[config.mk]
export PLATFORM = ihp-sg13g2
export DESIGN_NAME = twiddle_gen_sdf
export DESIGN_NICKNAME = d
export VERILOG_FILES = /design/src/rtl/fft_pkg.sv /design/src/rtl/twiddle_qrom.sv /design/src/rtl/twiddle_gen_sdf.sv
export SDC_FILE = /design/constraint.sdc
export NUM_CORES = 1
export LEC_CHECK = 0
export BUFFER_PORTS_ARGS = -buffer_cell sg13g2_buf_4
export CORE_MARGIN = 18
export CORE_UTILIZATION = 63
export CTS_BUF_LIST = sg13g2_buf_8
export DETAILED_ROUTE_END_ITERATION = 12
export GPL_ROUTABILITY_DRIVEN = 0
export PLACE_DENSITY = 0.92
export SETUP_SLACK_MARGIN = 0.4
export SLEW_MARGIN = 25
export SYNTH_ARGS = -nofsm -noshare
export SYNTH_HDL_FRONTEND = slang
export SYNTH_SLANG_ARGS = --single-unit
[constraint.sdc]
create_clock -name clk -period 1.1 [get_ports clk]
set_input_delay 0.11 -clock clk [delete_from_list [all_inputs] [get_ports clk]]
set_output_delay 0.11 -clock clk [all_outputs]
set_load 0.005 [all_outputs]
[src/rtl/fft_pkg.sv]
// Shared definitions for the radix-2 SDF FFT datapath.
//   tw_one       : fixed-point value of 1.0 for a BW-bit Q2.(BW-2) twiddle
//   log2_ceil    : clog2 wrapper for counter/index widths
//   idx_width    : width of a quarter-wave ROM index (0..N/4)
//   stage_len    : butterfly block length L of a given stage
//   q_fmt_t      : Q-format description consumed by the complex multiplier
//   qcos         : elaboration-time round(2^frac * cos(2*pi*i/n)), 0 <= i <= n/4
package fft_pkg;

    // 2*pi scaled by 2^30, used by the integer Taylor evaluation in qcos.
    localparam longint TWO_PI_Q30 = 64'sd6746518852;

    typedef struct packed {
        logic [7:0] int_bits;
        logic [7:0] frac_bits;
    } q_fmt_t;

    function automatic int tw_one(input int bw);
        return 1 << (bw - 2);
    endfunction

    function automatic int log2_ceil(input int v);
        return $clog2(v);
    endfunction

    // N/4 < 2^(log2(N)-1), so one bit less than the sample counter suffices.
    function automatic int idx_width(input int n);
        return $clog2(n) - 1;
    endfunction

    function automatic int stage_len(input int n, input int stage);
        return n >> (stage - 1);
    endfunction

    function automatic q_fmt_t tw_qfmt(input int bw);
        q_fmt_t f;
        f.int_bits  = 8'd2;
        f.frac_bits = 8'(bw - 2);
        return f;
    endfunction

    // Integer-only Taylor series in Q30 so the table is a pure constant that
    // every tool folds identically. The first octant uses cos directly; the
    // second octant uses sin of the complement angle to keep |x| <= pi/4,
    // where a dozen terms are far below one LSB of any practical twiddle.
    function automatic longint qcos(input int i, input int n, input int frac);
        longint one_s, x, x2, term, sum;
        int     j;
        bit     use_sin;
        one_s   = 64'sd1 <<< 30;
        use_sin = (8 * i > n);
        j       = use_sin ? (n / 4 - i) : i;
        x       = (TWO_PI_Q30 * longint'(j)) / longint'(n);
        x2      = (x * x) >>> 30;
        term    = use_sin ? x : one_s;
        sum     = term;
        for (int t = 1; t < 12; t++) begin
            if (use_sin)
                term = -((term * x2) >>> 30) / longint'((2 * t) * (2 * t + 1));
            else
                term = -((term * x2) >>> 30) / longint'((2 * t - 1) * (2 * t));
            sum += term;
        end
        return ((sum <<< frac) + (one_s >>> 1)) >>> 30;
    endfunction

endpackage

[src/rtl/twiddle_qrom.sv]
// Quarter-wave cosine ROM, C[i] = round(2^(BW_TW-2) * cos(2*pi*i/N)), i = 0..N/4,
// with two independent registered read ports.
//   clk, rst_n         : clock, asynchronous active-low reset
//   cos_idx, sin_idx   : read addresses (always within 0..N/4)
//   cos_val, sin_val   : registered table values (non-negative), one cycle later
module twiddle_qrom
    import fft_pkg::*;
#(
    parameter int    N        = 256,
    parameter int    BW_TW    = 14,
    parameter string ROM_FILE = "tw_qrom.hex"
) (
    input  logic                     clk,
    input  logic                     rst_n,
    input  logic [idx_width(N)-1:0]  cos_idx,
    input  logic [idx_width(N)-1:0]  sin_idx,
    output logic [BW_TW-1:0]         cos_val,
    output logic [BW_TW-1:0]         sin_val
);

    localparam int DEPTH = N / 4 + 1;

    logic [BW_TW-1:0] tbl [DEPTH];

    for (genvar i = 0; i < DEPTH; i++) begin : g_tbl
        assign tbl[i] = BW_TW'(qcos(i, N, BW_TW - 2));
    end

    // ROM_FILE names the hex image the back-end flow writes from this same
    // table; contents are generated here so no external file is needed.
    if (ROM_FILE == "") begin : g_no_image
    end

    // NOTE: the table is constant logic, not storage, so only the read registers take reset.
    always_ff @(posedge clk or negedge rst_n) begin
        if (!rst_n) begin
            cos_val <= '0;
            sin_val <= '0;
        end else begin
            cos_val <= tbl[cos_idx];
            sin_val <= tbl[sin_idx];
        end
    end

endmodule

[src/rtl/twiddle_gen_sdf.sv]
// Twiddle generator for one radix-2 SDF FFT stage. Tracks frame position,
// derives the stage twiddle index, folds it onto a quarter-wave ROM and emits
// a registered, valid-qualified twiddle three clocks after each en.
//   clk, rst_n         : clock, asynchronous active-low reset
//   en                 : sample strobe, one twiddle per en
//   sync               : with en, current sample is frame position 0
//   inv                : with en, 1 = inverse transform (conjugate twiddle)
//   cos_data, sin_data : signed Q2.(BW_TW-2) twiddle (sin_data = -sin forward)
//   tw_valid           : en delayed by three clocks
module twiddle_gen_sdf
    import fft_pkg::*;
#(
    parameter int    N        = 256,
    parameter int    STAGE    = 1,
    parameter int    BW_TW    = 14,
    parameter string ROM_FILE = "tw_qrom.hex"
) (
    input  logic                    clk,
    input  logic                    rst_n,
    input  logic                    en,
    input  logic                    sync,
    input  logic                    inv,
    output logic signed [BW_TW-1:0] cos_data,
    output logic signed [BW_TW-1:0] sin_data,
    output logic                    tw_valid
);

    localparam int LOG2N = log2_ceil(N);
    localparam int IW    = idx_width(N);
    localparam int L     = stage_len(N, STAGE);
    localparam int SH    = STAGE - 1;

    localparam logic [LOG2N-1:0] L_MASK = LOG2N'(L - 1);
    localparam logic [LOG2N-1:0] L_HALF = LOG2N'(L / 2);
    localparam logic [LOG2N-1:0] QTR    = LOG2N'(N / 4);
    localparam logic [LOG2N-1:0] HALF   = LOG2N'(N / 2);

    logic [LOG2N-1:0] cnt, pos, q, k;
    logic [IW-1:0]    cidx, sidx;
    logic             cneg;

    // P1 registers
    logic             p1_valid, p1_inv, p1_cneg;
    logic [IW-1:0]    p1_cidx, p1_sidx;
    // P2 registers (ROM data lives inside twiddle_qrom)
    logic             p2_valid, p2_inv, p2_cneg;
    logic [BW_TW-1:0] c_val, s_val;

    // Position, stage index and octant fold. The first half of each block
    // uses W^0; the second half steps by 2^(STAGE-1) through the half circle.
    // NOTE: every signal gets a value on every path, so no latch is inferred.
    always_comb begin
        pos = sync ? '0 : cnt;
        q   = pos & L_MASK;
        k   = '0;
        if (q >= L_HALF)
            k = (q - L_HALF) << SH;
        if (k < QTR) begin
            cidx = IW'(k);
            sidx = IW'(QTR - k);
            cneg = 1'b0;
        end else begin
            cidx = IW'(HALF - k);
            sidx = IW'(k - QTR);
            cneg = 1'b1;
        end
    end

    // NOTE: all clocked state uses non-blocking assignments so stages update together.
    always_ff @(posedge clk or negedge rst_n) begin
        if (!rst_n) begin
            cnt      <= '0;
            p1_valid <= 1'b0;
            p1_inv   <= 1'b0;
            p1_cneg  <= 1'b0;
            p1_cidx  <= '0;
            p1_sidx  <= '0;
        end else begin
            p1_valid <= en;
            p1_inv   <= inv;
            p1_cneg  <= cneg;
            p1_cidx  <= cidx;
            p1_sidx  <= sidx;
            if (en)
                cnt <= pos + LOG2N'(1);
        end
    end

    twiddle_qrom #(
        .N        (N),
        .BW_TW    (BW_TW),
        .ROM_FILE (ROM_FILE)
    ) u_qrom (
        .clk     (clk),
        .rst_n   (rst_n),
        .cos_idx (p1_cidx),
        .sin_idx (p1_sidx),
        .cos_val (c_val),
        .sin_val (s_val)
    );

    always_ff @(posedge clk or negedge rst_n) begin
        if (!rst_n) begin
            p2_valid <= 1'b0;
            p2_inv   <= 1'b0;
            p2_cneg  <= 1'b0;
        end else begin
            p2_valid <= p1_valid;
            p2_inv   <= p1_inv;
            p2_cneg  <= p1_cneg;
        end
    end

    // Magnitudes never exceed 2^(BW_TW-2), so negation cannot overflow.
    // Outputs only load on a valid sample and otherwise hold.
    always_ff @(posedge clk or negedge rst_n) begin
        if (!rst_n) begin
            cos_data <= '0;
            sin_data <= '0;
            tw_valid <= 1'b0;
        end else begin
            tw_valid <= p2_valid;
            if (p2_valid) begin
                cos_data <= p2_cneg ? -c_val : c_val;
                sin_data <= p2_inv  ?  s_val : -s_val;
            end
        end
    end

endmodule

==> results of run 1 <==
==> flip-flops by register name, indices dropped and copies added, names as in the netlist <==
signal,cells
cos_data,14
sin_data,14
u_qrom.cos_val,13
u_qrom.sin_val,13
cnt,8
p1_sidx,7
p1_cidx,6
p1_cneg,1
p1_inv,1
p1_valid,1
p2_cneg,1
p2_inv,1
p2_valid,1
tw_valid,1
==> layout make-up <==
cell class / instances / area, um^2 / share of cell area, %
Multi-Input combinational cell: 576 / 6100 / 42.3
Sequential cell: 82 / 4080 / 28.2
Timing Repair Buffer: 283 / 3600 / 25.0
Clock buffer: 17 / 401 / 2.78
Inverter: 24 / 178 / 1.23
Clock inverter: 14 / 76.2 / 0.528
==> critical path, cell delays in order (launching register included) <==
cell and delay [ns]:
dfrbpq_2 0.20, nor4_2 0.23, buf_2 0.18, nand3_1 0.15
o21ai_1 0.23, xor2_1 0.22, a21oi_1 0.12
==> cells in the final DEF (no fill, tap or decap), types with 3 or more instances in the layout <==
cell type  netlist  final
nor3_1          20      9
a22oi_1         10     10
nand2_2          0     28
nor4_2           2      9
buf_16           0     11
xnor2_1         30     30
buf_8            1     59
nand3b_1         7      7
a221oi_1        21     21
o21ai_1         83     83
a21oi_2          0     25
mux2_1           3      3
dfrbpq_1        82     50
dfrbpq_2         0     32
nand4_1          4      4
buf_1           41    132
nor4_1          10      3
a21oi_1         95     70
nand2b_1        20     17
nor3_2           0     11
buf_2           24     50
xor2_1          16     16
inv_2            2      7
nand2_1         67     39
or2_1            6      4
nand2b_2         0      3
and2_2           0      5
a21o_1          16     16
and2_1          16     11
nor2_2           2     32
inv_1           22     29
nor2b_2          0     17
nand3_1         24     24
nor2b_1         29     12
buf_4            5     46
nor2_1          91     61
==> per-layer routing <==
metal | up-vias | GRT usage [%] | routed length [um]
Metal4 | 132 | 4.98 | 10400
Metal3 | 1285 | 21.4 | 14500
Metal5 | - | 0.0670 | 872
Metal1 | 3109 | - | -
Metal2 | 3796 | 45.2 | 15800
==> cells in the mapped netlist, drive strengths merged <==
master  number  share of area (%)
a21o        16                2.0
a21oi       95                8.4
a221oi      21                3.0
a22oi       10                1.1
and2        16                1.4
and4         2               0.28
buf         71                6.0
dfrbpq      82                 39
inv         24                1.3
mux2         3               0.53
nand2       67                4.7
nand2b      20                1.8
nand3       24                2.1
nand3b       7               0.87
nand4        4               0.42
nor2        93                6.6
nor2b       29                2.6
nor3        20                1.8
nor4        12                1.5
o21ai       83                7.3
or2          6               0.53
or3          1               0.12
or4          1               0.14
xnor2       30                4.2
xor2        16                2.3
==> power by group through the flow <==
stage	Combinational [W]	Clock, W	Sequential, W
final	0.00275	0.00224	0.00468
after global routing	0.00284	0.00231	0.00470
after CTS	0.00204	0.00203	0.00462
after detailed placement	0.00164	0	0.00463
after global placement	0.00156	0	0.00461
after floorplan	0.00126	0	0.00457
==> kinds of logic after synthesis <==
| group | synth area share [%] |
|---|---|
| compound gates | 21.7 |
| xor+xnor | 6.50 |
| buf+inv | 7.26 |
| flops | 39.1 |
| mux | 0.530 |
| simple gates | 24.9 |
==> worst max path at each step <==
stage                 startpoint                end  slack (ns)  cells past startpoint
6_report       u_qrom.cos_val[3]       cos_data[12]       -0.38                      6
3_5_place_dp   u_qrom.sin_val[4]       sin_data[12]       -0.08                      5
2_1_floorplan  u_qrom.sin_val[3]       sin_data[12]        0.09                      5
3_3_place_gp          p1_cidx[3]  u_qrom.cos_val[1]        0.02                      6
5_1_grt        u_qrom.cos_val[3]       cos_data[12]       -0.44                      6
4_1_cts        u_qrom.sin_val[0]       sin_data[12]        0.01                      6
==> metrics by stage <==
| stage | worst slack (ns) | util (%) | setup TNS, ns |
|---|---|---|---|
| floorplan | 0.0910 | - | 0 |
| global placement | 0.0150 | 73.6 | 0 |
| detailed placement | -0.0818 | 73.6 | -0.198 |
| CTS | 0.00974 | 85.1 | 0 |
| global route | -0.445 | 91.0 | -6.36 |
| finish | -0.381 | 91.0 | -5.59 |
==> timing repair <==
action	CTS	global route
pin swaps	88	85
hold buffers	2	0
endpoints found under the hold margin	2	0
resized for setup	145	121
setup buffers	62	30
endpoints found under the setup margin	69	76
==> reports/qor.yml, run 1 <==
setup-violations-final: 44
whs_ns: 0.0816
drt_pass1_iterations: 5
num_rows: 33
grt_pass1_vias: 7045
grt_overflow: 0
seqPwrFrac_pct: 48.4
ys_seq_area_share_pct: 39.1
die_h_um: 164
cap_violations: 0
p_int_w: 0.00687
remaining_drc_errors: 0
critPathMaxFanout: 5
synth-seq-cells: 82
crit_required_ns: 1.20
num_vias: 8322
syn_area_mm2: 0.0103
yosysWarnings: 1
outcome: "complete, but fails checks"
hold_viol: 0
timing.rr.start: "u_qrom.cos_val[3]"
synth_cell_type_count: 31
slew_violations: 0
fin_crit_sh_pct: 135
nWellTaps: 0
worst_slack_ns: -0.381
antenna_found_initial: 0
tightest_slew_ns: 0.280
hold_path_depth: 3
violations: "fanout limit, setup timing"
pwr-share-comb_pct: 28.5
cts_tree: "done"
hold_path.class: "in2reg"
grt_max_degree: 17
clockBufferDepth: 2
drv_fanout: 1
portBuffers: 33
dp_hpwl_um: 16900
floorplan.initialDensity_pct: 64.7
hold_path_end: "cnt[0]"
crit_path_start_kind: "register"
relSlewSlack_pct: 88.9
cts-root-buf: "buf_8"
clock_power_share_pct: 23.2
areaGrowthSynthToFinish_pct: 40.5
grt_setup_unrepaired: "true"
nets: 989
ant_nets: 0
wirelength_um: 41700
switching_share_pct: 29.0
arrival_ns: 1.58
max_freq_mhz: 675
syn-num-nets: 758
grt_use_total_pct: 17.0
placed_cell_area_mm2: 0.0117
vias_per_cell: 8.36
htree_num_levels: 4
cts_buffers: 17
dieArea_mm2: 0.0268
grt_pass1_wl_um: 51400
fillCellCount: 278
finClkSkew_ns: 0.00937
final_cell_area_mm2: 0.0144
p_sw_w: 0.00280
die_width_um: 164
drt_iter0_markers: 1120
synth_area_per_cell_um2: 13.6
core_area_mm2: 0.0159
min-delay-start: "en"
finalPower_w: 0.00968
clk_pin_slew_ns: 0.04
critical_path_class: "reg2reg"
dp_cells: 871
netlist_instances: 753
rrSetupSlack_ns: -0.38
stdcell_count: 996
reg2regPathDepth: 6
antenna_cells: 0
cts.sinks: 82
num_io_pins: 34
clkLatencyLatePin_ns: 0.24
r2r-end: "cos_data[12]"
powerDensity_mw_per_mm2: 671
peakVddDrop_uv: 16800
power.leakage_nw: 282
end_kind: "register"
fin_crit_ns: 1.48
wl_per_cell_um: 41.8
drive_gt1_share_pct: 34.0
Power figures use the tool's default switching activity.
==> run 2, diff against run 1 <==
- PLACE_DENSITY: 0.92 -> 0.84
==> run 2 against run 1 <==
  * The run still ends with fanout limit, setup timing unresolved
  * Die area stayed put
  * Critical path type unchanged
  * Final area decreased by 3.2%
  * Sequential power hardly changed
  * Combinational power shrank 12%
  * Largest cell class unchanged
  * Global-route usage is 4.1 points lower
==> reports/qor.yml, run 2 (synthesis gave the netlist of run 1 again) <==
top_regs: "cos_data x14, sin_data x14"  # unchanged
final_cell_area_mm2: 0.0140  # was 0.0144 mm^2
grt_setup_unrepaired: "true"  # unchanged
hold_viol: 0  # unchanged
cap_violations: 0  # unchanged
wl_per_cell_um: 34.1  # was 41.8 um
vias_per_cell: 7.63  # was 8.36
arrival_ns: 1.37  # was 1.58 ns
grt_max_degree: 17  # unchanged
relSlewSlack_pct: 89.9  # was 88.9%
grt_overflow: 0  # unchanged
crit_path_start_kind: "register"  # unchanged
setup-violations-final: 33  # was 44
floorplan.initialDensity_pct: 64.7  # unchanged
core_area_mm2: 0.0159  # unchanged
grt_pass1_vias: 6134  # was 7,045
grt_pass1_wl_um: 40100  # was 51,400 um
clkLatencyLatePin_ns: 0.24  # about the same
drive_gt1_share_pct: 30.7  # was 34.0%
power.leakage_nw: 287  # was 282 nW
die_width_um: 164  # unchanged
violations: "fanout limit, setup timing"  # unchanged
ff_latch_area_mm2: 0.00406  # was 0.00408 mm^2
num_rows: 33  # unchanged
dieArea_mm2: 0.0268  # unchanged
outcome: "complete, but fails checks"  # unchanged
wirelength_um: 33900  # was 41,700 um
worst_slack_ns: -0.164  # was -0.381 ns
critical_path_class: "reg2reg"  # unchanged
nWellTaps: 0  # unchanged
num_io_pins: 34  # unchanged
antenna_found_initial: 0  # unchanged
die_h_um: 164  # unchanged
drv_fanout: 1  # unchanged
hold_path.class: "in2reg"  # unchanged
fin_setup_tns_ns: -2.11  # was -5.59 ns
grt_use_total_pct: 12.9  # was 17.0%
fillCellCount: 355  # was 278
max_freq_mhz: 791  # was 675 MHz
clockBufferDepth: 2  # unchanged
fin_crit_ns: 1.26  # was 1.48 ns
place_ws_ns: -0.0286  # was -0.0818 ns
powerDensity_mw_per_mm2: 658  # was 671 mW/mm^2
nets: 989  # unchanged
portBuffers: 33  # unchanged
clk_pin_slew_ns: 0.03  # was 0.04 ns
fin_crit_sh_pct: 115  # was 135%
placed_cell_area_mm2: 0.0117  # about the same
critPathMaxFanout: 4  # was 5
end_kind: "register"  # unchanged
htree_num_levels: 4  # unchanged
cts-root-buf: "buf_8"  # unchanged
tightest_slew_ns: 0.252  # was 0.280 ns
crit_required_ns: 1.21  # was 1.20 ns
peakVddDrop_uv: 11500  # was 16,800 uV
dp_hpwl_um: 16100  # was 16,900 um
num_vias: 7603  # was 8,322
slew_violations: 0  # unchanged
remaining_drc_errors: 0  # unchanged
most-common-layout-cells: "buf_1 (143), o21ai_1 (83), a21oi_1 (70)"  # was buf_1 (132), o21ai_1 (83), a21oi_1 (70)
reg2regPathDepth: 5  # was 6
cts_buffers: 17  # unchanged
multiInputGateArea_mm2: 0.00606  # was 0.00610 mm^2
final_common_cell: "buf_1"  # unchanged
drt_pass1_iterations: 5  # unchanged
areaGrowthSynthToFinish_pct: 36.0  # was 40.5%
hold_path_depth: 3  # unchanged
ant_nets: 0  # unchanged
cts.sinks: 82  # unchanged
finClkSkew_ns: 0.0117  # was 0.00937 ns
antenna_cells: 0  # unchanged
rrSetupSlack_ns: -0.16  # was -0.38 ns
drt_iter0_markers: 1022  # was 1,120
cts_tree: "done"  # unchanged
==> run 2: changes by cell type in the layout (fill, tap and decap cells not counted), moves of 3 or more <==
cell,before,now
nand2_1,39,46
inv_1,29,32
nand2_2,28,21
dfrbpq_1,50,58
buf_1,132,143
buf_2,50,54
buf_16,11,3
buf_8,59,55
dfrbpq_2,32,24
==> run 2: worst paths after layout <==
path                                    from      endpoint
setup reg to reg           u_qrom.cos_val[0]  cos_data[12]
setup / recovery           u_qrom.cos_val[0]  cos_data[12]
min in group asynchronous              rst_n        cnt[7]
hold / removal                            en        cnt[4]
hold reg to reg                     p1_valid      p2_valid
max in group asynchronous              rst_n   sin_data[1]
==> run 2: power by group <==
part           switching, W  internal (W)
sequential         0.000210       0.00444
clock              0.000969       0.00117
combinational       0.00129       0.00112
total               0.00247       0.00673
==> run 2: critical path: stages (launching register included) <==
cell      delay (ns)
dfrbpq_2        0.19
nor4_2          0.24
nand3_1         0.19
o21ai_1         0.20
xor2_1          0.23
a21oi_2         0.10
==> run 2: what timing repair did <==
item                                    CTS  global route
pin swaps                                72            88
setup buffers                            44            47
endpoints found under the setup margin   71            71
endpoints found under the hold margin     1             0
resized for setup                       114           100
hold buffers                              1             0
==> run 2: cell type report <==
cell class                 instances  share of cell area, %
clock buffer                      17                   2.87
clock inverter                    14                  0.546
inverter                          24                   1.09
multi-input combinational        576                   43.4
sequential                        82                   29.1
timing repair buffer             283                   23.0
==> run 2: through the flow <==
step                power (W)  utilization, %  hold slack, ns  std cells
floorplan             0.00583               -           0.142        753
global route          0.00945            88.0          0.0593        996
CTS                   0.00854            82.4          0.0489        949
finish                0.00919            88.0          0.0715        996
detailed placement    0.00626            73.6           0.185        873
global placement      0.00618            73.6           0.184        872
==> run 2: routing by layer <==
| metal | vias up | global-route usage, % | wire, um |
|---|---|---|---|
| Metal1 | 3122 | - | - |
| Metal2 | 3465 | 35.9 | 15000 |
| Metal3 | 961 | 16.7 | 12200 |
| Metal4 | 55 | 1.53 | 6500 |
| Metal5 | - | 0 | 238 |
==> run 3, diff against run 2 <==
- CORE_MARGIN: 18 -> 25
- TNS_END_PERCENT: not set -> 30
==> run 3 against run 2 <==
  * The flow still finishes with violations (fanout limit, setup timing)
  * Clock power shrank 4%
  * Register-to-register slack better by 0.08 ns
  * Sequential share of layout area is 1.6 points higher
  * Combinational power decreased by 11%
  * Final cell count shrank 4.7%
  * Critical endpoint is now sin_data[12]
  * Highest routed layer unchanged
  * Non-clock buffer count shrank 48
==> reports/qor.yml, run 3 (synthesis gave the netlist of run 1 again) <==
crit_path_start_kind: "register"  # unchanged
num_vias: 6716  # was 7,603
final_common_cell: "buf_1"  # unchanged
crit_required_ns: 1.21  # about the same
most-common-layout-cells: "buf_1 (128), o21ai_1 (83), a21oi_1 (81)"  # was buf_1 (143), o21ai_1 (83), a21oi_1 (70)
ff_latch_area_mm2: 0.00406  # about the same
violations: "fanout limit, setup timing"  # unchanged
finClkSkew_ns: 0.00870  # was 0.0117 ns
drv_fanout: 1  # unchanged
die_width_um: 178  # was 164 um
fillCellCount: 505  # was 355
wirelength_um: 26800  # was 33,900 um
r2r-end: "sin_data[12]"  # was cos_data[12]
reg2regPathDepth: 6  # was 5
drive_gt1_share_pct: 24.6  # was 30.7%
drt_pass1_iterations: 8  # was 5
floorplan.initialDensity_pct: 64.7  # unchanged
stdcell_count: 949  # was 996
num_io_pins: 34  # unchanged
grt_pass1_vias: 5959  # was 6,134
critPathCapture: "sin_data[12]"  # was cos_data[12]
min-delay-start: "en"  # unchanged
max_freq_mhz: 846  # was 791 MHz
num_rows: 33  # unchanged
place_ws_ns: -0.0123  # was -0.0286 ns
grt_overflow: 0  # unchanged
timing.rr.start: "u_qrom.sin_val[8]"  # was u_qrom.cos_val[0]
vias_per_cell: 7.08  # was 7.63
relSlewSlack_pct: 89.9  # about the same
powerDensity_mw_per_mm2: 667  # was 658 mW/mm^2
worst_slack_ns: -0.0824  # was -0.164 ns
fin_setup_tns_ns: -0.209  # was -2.11 ns
cts.sinks: 82  # unchanged
multiInputGateArea_mm2: 0.00586  # was 0.00606 mm^2
fin_crit_sh_pct: 107  # was 115%
grt_setup_unrepaired: "true"  # unchanged
cap_violations: 0  # unchanged
wl_per_cell_um: 28.3  # was 34.1 um
clockBufferDepth: 2  # unchanged
clkLatencyLatePin_ns: 0.23  # was 0.24 ns
rrSetupSlack_ns: -0.08  # was -0.16 ns
cts_buffers: 17  # unchanged
setup-violations-final: 7  # was 33
hold_path.class: "in2reg"  # unchanged
power.leakage_nw: 297  # was 287 nW
die_h_um: 178  # was 164 um
antenna_cells: 0  # unchanged
end_kind: "register"  # unchanged
nets: 941  # was 989
nWellTaps: 0  # unchanged
top_regs: "cos_data x14, sin_data x14"  # unchanged
hold_viol: 0  # unchanged
whs_ns: 0.0418  # was 0.0715 ns
dp_cells: 880  # was 873
drt_iter0_markers: 793  # was 1,022
crit_chain: "nor2_1, nand4_1, buf_2, o21ai_1, xor2_1, a21oi_1"  # was nor4_2, nand3_1, o21ai_1, xor2_1, a21oi_2
fin_crit_ns: 1.18  # was 1.26 ns
clk_pin_slew_ns: 0.04  # was 0.03 ns
remaining_drc_errors: 0  # unchanged
outcome: "complete, but fails checks"  # unchanged
crit_path_start: "u_qrom.sin_val[8]"  # was u_qrom.cos_val[0]
critPathMaxFanout: 3  # was 4
core_area_mm2: 0.0159  # unchanged
portBuffers: 33  # unchanged
dp_hpwl_um: 16700  # was 16,100 um
antenna_found_initial: 0  # unchanged
cp_slowest_cell: "dfrbpq_1"  # was nor4_2
arrival_ns: 1.29  # was 1.37 ns
areaGrowthSynthToFinish_pct: 28.9  # was 36.0%
cp_slowest_stage_delay_ns: 0.22  # was 0.24 ns
grt_max_degree: 17  # unchanged
finalPower_w: 0.00883  # was 0.00919 W
critical_path_class: "reg2reg"  # unchanged
grt_pass1_wl_um: 37900  # was 40,100 um
htree_num_levels: 4  # unchanged
slew_violations: 0  # unchanged
grt_use_total_pct: 10.3  # was 12.9%
cts_tree: "done"  # unchanged
tightest_slew_ns: 0.253  # was 0.252 ns
peakVddDrop_uv: 13300  # was 11,500 uV
cts-root-buf: "buf_8"  # unchanged
ant_nets: 0  # unchanged
dieArea_mm2: 0.0316  # was 0.0268 mm^2
run 3: cell count changes in the layout (fill, tap and decap cells not counted), moves of 4 or more:
cell and delta:
a21oi_1 +11, a21oi_2 -11, buf_1 -15, buf_2 -16, buf_4 -8, buf_8 -11, nand2_1 +4, nand2_2 -4
nor2_1 +10, nor2_2 -10, nor2b_1 +4, nor2b_2 -4, nor3_1 +5, nor3_2 -5
run 3: area by class of cell:
cell class	count	share of cell area [%]
clock buffers	17	3.03
flip-flops and latches	82	30.7
repair buffers	235	20.2
clock inverters	15	0.617
inverters	24	1.16
multi-input cells	576	44.3
run 3: report_power, final:
group / switching [W] / internal [W]
Clock: 0.000885 / 0.00117
Sequential: 0.000202 / 0.00444
Combinational: 0.00110 / 0.00104
Total: 0.00219 / 0.00665
run 3: critical path: cells and delay by family (launching register included):
kind | cells | cell delay, ns
AO/OA/AOI/OAI | 2 | 0.24
AND/OR/NAND/NOR | 2 | 0.30
buffers and inverters | 1 | 0.13
flip-flops | 1 | 0.22
XOR/XNOR | 1 | 0.17
run 3: per-layer routing:
metal / routed length [um] / global-route usage (%) / up-vias
Metal1: - / - / 3027
Metal4: 3470 / 0.635 / 10
Metal5: 52 / 0 / -
Metal3: 10100 / 14.1 / 580
Metal2: 13200 / 28.1 / 3099
run 3: stage by stage:
stage	utilization, %	area (um^2)
6_report	83.4	13200
4_1_cts	78.7	12500
2_1_floorplan	-	10900
3_3_place_gp	73.5	11700
3_5_place_dp	73.5	11700
5_1_grt	83.4	13200
run 3: worst min-delay path by stage:
stage / slack, ns / cells after the start / to
floorplan: 0.14 / 0 / p1_inv
global placement: 0.19 / 0 / p2_cneg
detailed placement: 0.19 / 0 / p2_cneg
CTS: 0.03 / 2 / cnt[5]
global route: 0.03 / 2 / cnt[5]
finish: 0.04 / 2 / cnt[5]
run 3: timing repair:
item,in CTS,in global routing
hold buffers,1,0
resized for setup,38,109
setup buffers,19,17
pin swaps,26,74
endpoints found under the setup margin,70,75
endpoints found under the hold margin,1,0
